File: config.mk
export PLATFORM = asap7
export DESIGN_NAME = booth_mul_scheduler
export DESIGN_NICKNAME = d
export VERILOG_FILES = /design/src/rtl/booth_mul_scheduler.sv
export SDC_FILE = /design/constraint.sdc
export NUM_CORES = 1
export LEC_CHECK = 0
export BUFFER_PORTS_ARGS = -buffer_cell BUFx4_ASAP7_75t_R
export CORE_MARGIN = 1
export CORE_UTILIZATION = 55
export CORNER = TC
export DETAILED_ROUTE_END_ITERATION = 8
export GPL_ROUTABILITY_DRIVEN = 0
export PLACE_DENSITY = 0.83
export RECOVER_POWER = 25
export SKIP_CTS_REPAIR_TIMING = 1
export SLEW_MARGIN = 20
export SYNTH_ARGS = -nofsm -noshare
export SYNTH_HDL_FRONTEND = slang
export SYNTH_SLANG_ARGS = --single-unit
File: constraint.sdc
# times in ps, capacitances in fF
create_clock -name clk -period 520 [get_ports clk]
set_input_delay 104 -clock clk [delete_from_list [all_inputs] [get_ports clk]]
set_output_delay 104 -clock clk [all_outputs]
set_load 2 [all_outputs]
File: src/rtl/booth_mul_scheduler.sv
// Round-robin scheduler in front of a shared sequential radix-2 Booth signed multiplier.
// One job at a time: IDLE accepts an operand pair, RUN does W Booth steps, DONE holds the product.
module booth_mul_scheduler #(
  parameter int N_REQ = 4,
  parameter int W     = 8,
  parameter int IDW   = $clog2(N_REQ)
) (
  input  logic                 clk,
  input  logic                 rst,
  input  logic [N_REQ-1:0]     req_valid,
  output logic [N_REQ-1:0]     req_ready,
  input  logic [N_REQ*W-1:0]   req_m,
  input  logic [N_REQ*W-1:0]   req_q,
  output logic                 rsp_valid,
  input  logic                 rsp_ready,
  output logic [2*W-1:0]       rsp_product,
  output logic [IDW-1:0]       rsp_id,
  output logic                 busy
);

  localparam int CW = (W > 1) ? $clog2(W) : 1;

  localparam logic [1:0] IDLE = 2'd0;
  localparam logic [1:0] RUN  = 2'd1;
  localparam logic [1:0] DONE = 2'd2;

  logic [1:0]     state;
  logic [W:0]     a;
  logic [W:0]     m;
  logic [W-1:0]   q;
  logic           q_1;
  logic [CW-1:0]  cnt;
  logic [IDW-1:0] ptr;
  logic [IDW-1:0] id_r;

  logic           gnt_found;
  logic [IDW-1:0] gnt_idx;
  logic [IDW-1:0] ptr_next;
  logic [W-1:0]   sel_m;
  logic [W-1:0]   sel_q;
  logic [W:0]     a_sum;
  int             idx;

  // Winner is the first valid requester at or after the priority pointer, with wrap-around.
  always_comb begin
    // NOTE: every combinational output gets a default first so no path leaves it unassigned (no latch).
    gnt_found = 1'b0;
    gnt_idx   = ptr;
    idx       = 0;
    for (int k = 0; k < N_REQ; k++) begin
      idx = int'(ptr) + k;
      if (idx >= N_REQ) idx = idx - N_REQ;
      if (!gnt_found && req_valid[idx]) begin
        gnt_found = 1'b1;
        gnt_idx   = IDW'(idx);
      end
    end
  end

  assign ptr_next  = (gnt_idx == IDW'(N_REQ - 1)) ? '0 : gnt_idx + 1'b1;
  assign sel_m     = req_m[gnt_idx*W +: W];
  assign sel_q     = req_q[gnt_idx*W +: W];
  assign req_ready = (state == IDLE && gnt_found) ? (N_REQ'(1) << gnt_idx) : '0;

  always_comb begin
    a_sum = a;
    unique case ({q[0], q_1})
      2'b10:   a_sum = a - m;
      2'b01:   a_sum = a + m;
      default: a_sum = a;
    endcase
  end

  // NOTE: sequential state uses non-blocking assignments so every register samples pre-edge values.
  always_ff @(posedge clk) begin
    if (rst) begin
      state <= IDLE;
      a     <= '0;
      m     <= '0;
      q     <= '0;
      q_1   <= 1'b0;
      cnt   <= '0;
      ptr   <= '0;
      id_r  <= '0;
    end else begin
      unique case (state)
        IDLE: begin
          if (gnt_found) begin
            m     <= {sel_m[W-1], sel_m};
            q     <= sel_q;
            a     <= '0;
            q_1   <= 1'b0;
            cnt   <= '0;
            id_r  <= gnt_idx;
            ptr   <= ptr_next;
            state <= RUN;
          end
        end
        RUN: begin
          // Arithmetic right shift of {A,Q,Q_1}, replicating A's sign bit.
          {a, q, q_1} <= {a_sum[W], a_sum, q};
          cnt         <= cnt + 1'b1;
          if (cnt == CW'(W - 1)) state <= DONE;
        end
        DONE: begin
          if (rsp_ready) state <= IDLE;
        end
        default: state <= IDLE;
      endcase
    end
  end

  assign rsp_valid   = (state == DONE);
  assign busy        = (state != IDLE);
  assign rsp_product = {a[W-1:0], q};
  assign rsp_id      = id_r;

endmodule

Word-level counts from Yosys, hierarchy flattened:

Cells that the tools add are included.

* register bits after elaboration: 35
* input bits: 71
* logic and storage cells: 91

* magnitude comparators: 8
* reduce and logical (&&, ||, !) cells: 13
* eq/ne operators: 9
* add/sub/neg operators: 11
* shift-type cells: 3
* multiplexer cells: 39

Operators by type and width (number)
* $lt 32x4->1 const B: 4
* $mux 32: 4
* $shiftx 32x6->8: 2
* $pmux 9 s2: 2
* $mux 2: 8
* $pmux 8 s2: 1
* $mux 1: 13
* $sub 3x3->4 const B: 3
* $add 9x9->9: 1
* $ge 3x3->1 const B: 3
* $mux 9: 1
* $sub 9x9->9: 1
* $bmux 1 s2: 4
* $mux 8: 1
* $add 2x2->3 const B: 2
* $eq 2x2->1 const B: 3
* $pmux 2 s3: 1
* $pmux 3 s2: 1
* $eq 2x1->1 const B: 2
* $logic_and 1x1->1: 4
* $mux 4: 1
* $ne 2x2->1 const B: 2
* $reduce_and 2->1: 2
* $reduce_bool 2->1: 2
* other kinds (13): 15

Depth between registers and ports, before layout:

Gate-level depths: netlist of run 1.

* depth after elaboration: 18
* gate-level depth with buffers: 11
* mapped depth without buffers: 11

Worst setup path after synthesis of run 1:

Ideal clock, no wire load.

* path kind: input to output
* start point: input req_valid[1]
* end point: output req_ready[3]
* data arrival time: 299.2 ps
* path slack: 116.8 ps
* path buffers: 3
* stages on the path: 8
* data required time: 416.0 ps
* cell sequence: INVx1 > AO22x1 > AO222x2 > BUFx6f > BUFx3 > BUFx3 > OR3x1 > INVx1

* word-level cells in the longest chain between the ends: 15
* elaborated cells between the ends (all ways): 29
* classes of those cells: shift: 1; mux: 21; reduce/logical: 7

RTL lines
* start, declared: RTL line 10 `input logic [N_REQ-1:0] req_valid,`
* $bmux 1 s2: RTL line 53 `if (!gnt_found && req_valid[idx]) begin`
* $mux 1 (not written as such) (2 in series): RTL line 53
* $mux 1: RTL line 53
* $logic_not 1->1: RTL line 53
* $logic_and 1x1->1: RTL line 53
* $mux 1: RTL line 53
* $logic_not 1->1: RTL line 53
* $logic_and 1x1->1: RTL line 53
* $mux 1: RTL line 53
* $logic_not 1->1: RTL line 53
* $logic_and 1x1->1: RTL line 53
* $mux 2 / $mux 1 (equally long branches): RTL line 53
* $shl 1x2->4 / $logic_and 1x1->1 (equally long branches): RTL line 63 `assign req_ready = (state == IDLE && gnt_found) ? (N_REQ'(1) << gnt_idx) : '0;`
* $mux 4 (*): RTL line 63
* end, declared: RTL line 11 `output logic [N_REQ-1:0] req_ready,`

Mark *: on every way between the ends. The rest lies on a longest branch, timed or not. The select of a mux whose other input is x is not followed.

Final worst setup path of run 1:

* start point: register ptr[1]
* end point: output req_ready[2]

* word-level cells in the longest chain between the ends: 17
* elaborated cells between the ends (all ways): 44
* classes of those cells: add/sub: 7; order compare: 4; shift: 1; mux: 25; reduce/logical: 7

RTL lines
* start, declared: RTL line 33 `logic [IDW-1:0] ptr;`
* start signal, assigned: RTL line 95 `ptr <= ptr_next;`
* branches (longest 16 deep; another with $sub 3x3->4)
* $mux 4 (*): RTL line 63

Every way passes the cells marked *. The select of a mux whose other input is x is not followed.

==> results.cfg, run 1 <==
[status]
status = finished clean

[drt]
ant_nets = 0
dr.first_iter.drc_count = 99
dr.pass1.iters = 3
drc_errors = 0
viasPerCell = 6.91
vias = 3805
wl_per_cell_um = 1.76
routed_wl_um = 970

[sta]
whs_ps = 62.3
fin_crit_ps = 451
tightestPinTransition_ps = 145
slew_violations = 0
finalCritPeriodShare_pct = 86.7
finClkSkew_ps = 4.91
relSlewSlack_pct = 54.8
rsz0062_at_grt = no
fmax_mhz = 2220
setup_slack_ps = 69.3
finalSetupViolations = 0
hold_viol = 0
timing.setup.tns_ps = 0

[clocking]
htreeDepth = 2
cts_buffers = 5
clk_path_buf_depth = 2
cts_sinks = 34
clkLatencyLatePin_ps = 54
clkTransAtPathRegs_ps = 34
cts_tree = done
ctsRootBufferMaster = BUFx2

[pwr]
powerDensity_nw_per_um2 = 5620
leakagePower_nw = 50.3
peakVddDrop_v = 0.00172

[synthesis]
ys_types = 38
syn_nets = 478
ys_warn_count = 1
synth_area_um2 = 45.6
yosys.area.top_type_share_pct = 21.7
async_flop_share_pct = 0
synth_area_leaders = DFFHQNx1 (22%), OA211x2 (11%), NAND2x1 (7.3%), OA21x2 (6.9%), XNOR2x2 (6.0%)
synth_flop_cell = DFFHQNx1
syn_avg_cell_area_um2 = 0.113
ys_ff_latch = 34
yosysSeqAreaShare_pct = 21.7
syn_inst = 405
yosysTopAreaCell = DFFHQNx1

[worst_setup_path]
cp_data_arrival_time_ps = 347
path_max_fanout = 16
path_class = flip-flop to output pin
critPathSlowestCell = DFFHQNx1
reg2reg_from = q_1
critical_path.startpoint = ptr[1]
endpoint_kind = output pin
cp.required_ps = 416
slowest_delay_ps = 90
critPathBufInv = 2
path_cells = NAND2x1 > AO22x2 > AO222x2 > BUFx3 > AND3x1 > BUFx4
critPathTopFamily = flip-flops
critPathLaunchType = flip-flop

[cells_and_area]
antenna-diode-count = 0
final_util_pct = 69.4
layout_commonest_cell = BUFx4
final_cell_mix = BUFx4 (94), INVx1 (59), OA211x2 (42), NAND2x1 (38), DFFHQNx1 (34)
nets = 557
fin_cells = 551
areaGrowthSynthToFinish_pct = 23.0
layout-drive-gt1-share_pct = 50.3

[floorplanning]
die_w_um = 11.1
initial_core_util_pct = 56.4
io_pins = 95
die_area_um2 = 123
die_h_um = 11.1
row_count = 33
coreArea_um2 = 80.8

[placed_design]
numPlacedInstances = 543
place_ws_ps = 91.6
place_hpwl_um = 775
port_buffers = 94

[grt]
grt_start_max_net_pins = 34
grt_pass1_vias = 3668
groute.usage.overall_pct = 9.78
grt_pass1_wl_mm = 1.61
grt.overflow.total = 0

[run]
cap_viol_max_count = 0

[worst_hold_path]
hold_class = flip-flop to flip-flop
hp-start = q[7]
==> power by group <==
part	internal [W]	leakage (nW)	switching [W]	total [W]
clock network	0.0000315	1.20	0.0000286	0.0000601
logic	0.0000886	41.5	0.0000699	0.000159
registers	0.0000864	7.63	0.0000103	0.0000967
==> worst register-to-register path: cells and delay by family (launching register included) <==
family / cells / stage delay (ps)
flops: 1 / 80
xor+xnor: 1 / 37
compound gates: 4 / 106
buf+inv: 2 / 51
fa+ha+maj: 4 / 131
==> stage by stage <==
stage          power, W  instance area, µm²
2_1_floorplan  0.000232                45.6
3_5_place_dp   0.000258                55.2
4_1_cts        0.000315                56.1
3_3_place_gp   0.000257                55.2
5_1_grt        0.000326                56.1
6_report       0.000315                56.1
==> area by class of cell <==
class / count / area (µm²)
well taps: 66 / 1.92
inverters: 60 / 2.64
clock inverters: 1 / 0.0729
clock buffers: 7 / 0.875
multi-input cells: 285 / 30.7
flip-flops and latches: 34 / 9.91
fillers: 469 / 24.8
repair buffers: 98 / 9.97
==> cells by family (layout without fill, tap and decap cells) <==
logic type | count (synthesis) | after routing | synth area share [%]
xor+xnor | 20 | 20 | 7.07
buf+inv | 86 | 166 | 11.0
simple gates | 129 | 129 | 25.3
flops | 34 | 34 | 21.7
fa+ha+maj | 6 | 6 | 2.05
compound gates | 130 | 130 | 32.8
==> sequential cells by signal, summed over array words and instances (netlist names) <==
| name | cells |
|---|---|
| a | 8 |
| cnt | 3 |
| m | 8 |
| ptr | 2 |
| q | 8 |
| q_1 | 1 |
| rsp_id | 2 |
| state | 2 |
==> final timing paths <==
path                                      to  slack, ps  cells after the start
worst max-delay path            req_ready[2]         69                      6
worst min-delay path                    q[7]         62                      1
worst max register to register          a[6]        106                     11
worst min register to register          q[7]         62                      1
==> synthesized netlist by cell type, types with 2 or more instances <==
cell and number:
AND4x1 2, AND3x1 14, BUFx2 18, MAJx2 4, XNOR2x2 17, AOI21x1 5, OAI21x1 11, NOR2x1 13
BUFx3 4, BUFx6f 3, OAI22x1 8, OR3x1 19, AO21x1 16, AOI211x1 3, DFFHQNx1 34, FAx1 2
AO32x1 5, NAND2x1 38, INVx1 59, OR2x2 7, OA21x2 31, AO22x1 3, OA211x2 42, AND2x2 29
XOR2x2 2, OR4x1 4
==> routing by layer <==
metal | wire [µm] | GRT usage (%) | vias to the layer above
M7 | 0 | 0 | -
M6 | 0 | 0 | 0
M5 | 66 | 4.33 | 0
M4 | 95 | 3.22 | 64
M3 | 441 | 18.1 | 233
M2 | 366 | 22.3 | 1969
M1 | - | - | 1539
Power figures use the tool's default switching activity.
==> inputs of run 2 (changes only) <==
--- a/config.mk
+++ b/config.mk
@@ -5,9 +5,10 @@
 export SDC_FILE = /design/constraint.sdc
 export NUM_CORES = 1
 export LEC_CHECK = 0
+export ABC_AREA = 1
 export BUFFER_PORTS_ARGS = -buffer_cell BUFx4_ASAP7_75t_R
 export CORE_MARGIN = 1
-export CORE_UTILIZATION = 55
+export CORE_UTILIZATION = 56
 export CORNER = TC
 export DETAILED_ROUTE_END_ITERATION = 8
 export GPL_ROUTABILITY_DRIVEN = 0
==> run 2 against run 1 <==
Compared with the run above:
- power grew to 3.1 times the previous value
- flip-flop and latch count is the same
- combinational power grew to 4.9 times the previous value
- non-clock buffer count grew 16
- wire length grew 16%
- hold slack gained 4.1 ps
- utilization grew 0.90 points
- clock power shrank 16%
- worst setup slack lost 60 ps
- critical endpoint is now req_ready[3]
- highest routed layer unchanged
==> results.cfg, run 2 <==
[sta]
tightestPinTransition_ps = 201
fin_crit_ps = 511
fmax_mhz = 1960
finClkSkew_ps = 4.83
rsz0062_at_grt = yes
hold_viol = 0
finalCritPeriodShare_pct = 98.3
slew_violations = 0
whs_ps = 66.4
finalSetupViolations = 0
relSlewSlack_pct = 37.3

[worst_setup_path]
endpoint_kind = output pin
slowest_delay_ps = 81
r2r_setup_slack_ps = 50
cpMostUsedCell = NAND2x2
critPathBufInv = 3
critPathSlowestCell = DFFHQNx2
cp.required_ps = 416
critPathTopFamily = simple AND/OR/NAND/NOR gates
reg2reg_from = ptr[0]
cp_data_arrival_time_ps = 407
critPathLaunchType = flip-flop
path_cells = BUFx3 > XOR2x2 > OAI21x1 > NAND2x2 > NOR3x1 > NAND2x1 > AND2x4 > BUFx12f > NAND2x2 > NOR2x2 > BUFx4
critical_path.startpoint = ptr[0]
path_class = flip-flop to output pin
path_max_fanout = 19

[synthesis]
netlist_top_cells_count = AOI21x1 (72), NAND2x1 (70), INVx1 (57)
syn_inst = 459
syn_nets = 532
yosys.area.top_type_share_pct = 19.4
ys_ff_latch = 34
ys_warn_count = 1
synth_area_leaders = DFFHQNx1 (19%), AOI21x1 (16%), NAND2x1 (12%), OAI21x1 (7.8%), NOR2x1 (7.7%)
async_flop_share_pct = 0
yosysSeqAreaShare_pct = 19.4
synth_flop_cell = DFFHQNx1
yosysMostFrequentCell = AOI21x1
syn_avg_cell_area_um2 = 0.111
ys_types = 28
yosysTopAreaCell = DFFHQNx1
synth_area_um2 = 51.1

[floorplanning]
io_pins = 95
die_w_um = 11.6
die_h_um = 11.6
initial_core_util_pct = 56.9
coreArea_um2 = 89.8
die_area_um2 = 134
row_count = 35

[cells_and_area]
nets = 634
final_cell_mix = BUFx4 (93), AOI21x1 (72), NAND2x1 (70), INVx1 (58), NOR2x1 (45)
layout_commonest_cell = BUFx4
reg_top3 = a (8), m (8), q (8)
fin_area_um2 = 63.1
areaGrowthSynthToFinish_pct = 23.4
layout-drive-gt1-share_pct = 35.1
antenna-diode-count = 0

[pwr]
clkPwrFrac_pct = 5.1
powerDensity_nw_per_um2 = 15500
p_int_w = 0.000469
p_comb_share_pct = 80.1
power_switching_w = 0.000510
p_seq_share_pct = 14.8
peakVddDrop_v = 0.00516
fin_total_pwr_w = 0.000979
sw_frac_of_total_pct = 52.1
leakagePower_nw = 54.9

[drt]
routed_wl_mm = 1.12
vias = 4134
ant_nets = 0
drc_errors = 0
viasPerCell = 6.54
dr.pass1.iters = 4
wl_per_cell_um = 1.78
dr.first_iter.drc_count = 48

[clocking]
clkLatencyLatePin_ps = 53
htreeDepth = 2
clkTransAtPathRegs_ps = 34
cts_tree = done
clk_path_buf_depth = 2
cts_buffers = 5
ctsRootBufferMaster = BUFx2
cts_sinks = 34

[grt]
grt.overflow.total = 0
groute.usage.overall_pct = 10.3
grt_start_max_net_pins = 26
grt_pass1_wl_mm = 1.82
grt_pass1_vias = 4142

[placed_design]
port_buffers = 94
placed_cell_area_um2 = 61.3
place_hpwl_um = 914

[status]
status = finished clean

[worst_hold_path]
hold_class = flip-flop to flip-flop
hp-start = q[7]

[run]
cap_viol_max_count = 0
run 2: cell families after synthesis:
logic type               count (synthesis)  share of synthesized area (%)
buffers and inverters                   84                           10.6
AO/OA/AOI/OAI                          174                           37.0
AND/OR/NAND/NOR                        150                           27.5
adder cells (fa/ha/maj)                  2                          0.798
XOR/XNOR                                15                           4.70
flip-flops                              34                           19.4
run 2: cell type report:
class                           count  area (µm²)
Clock buffer                        8       0.758
Fill cell                         514        26.7
Inverter                           65        2.99
Multi-Input combinational cell    341        35.8
Sequential cell                    34        9.93
Tap cell                           70        2.04
Timing Repair Buffer              114        11.6
run 2: final timing paths:
kind	cells past startpoint	endpoint
hold reg to reg	2	q[7]
hold / removal	2	q[7]
setup reg to reg	14	q[5]
setup / recovery	11	req_ready[3]
run 2: worst min-delay path: cells and delay by family, from the launching register on:
kind	cells	cell delay (ps)
flops	1	56
compound gates	2	29
run 2: power groups by stage:
stage               Sequential (W)  Clock (W)  Combinational, W
finish                    0.000145  0.0000504          0.000784
global route              0.000146  0.0000530          0.000817
CTS                       0.000146  0.0000505          0.000757
detailed placement        0.000150          0          0.000756
global placement          0.000149          0          0.000745
floorplan                 0.000144          0          0.000691
run 2: layer usage:
metal	vias up	wire [µm]	share of wire, %	GRT usage (%)
M5	0	53	4.7	3.29
M4	60	123	11	4.16
M2	2149	379	34	20.2
M1	1685	-	-	-
M6	0	0	0	0
M3	240	568	51	22.2
M7	-	0	0	0
run 2: through the flow:
step / std cells / setup TNS (ps) / utilization (%) / setup slack [ps]
finish: 632 / 0 / 70.3 / 8.98
global placement: 615 / 0 / 68.2 / 31.9
detailed placement: 615 / 0 / 68.2 / 28.4
CTS: 623 / -63.2 / 69.1 / -29.2
floorplan: 459 / 0 / - / 95.1
global route: 632 / -1.78 / 70.3 / -1.78
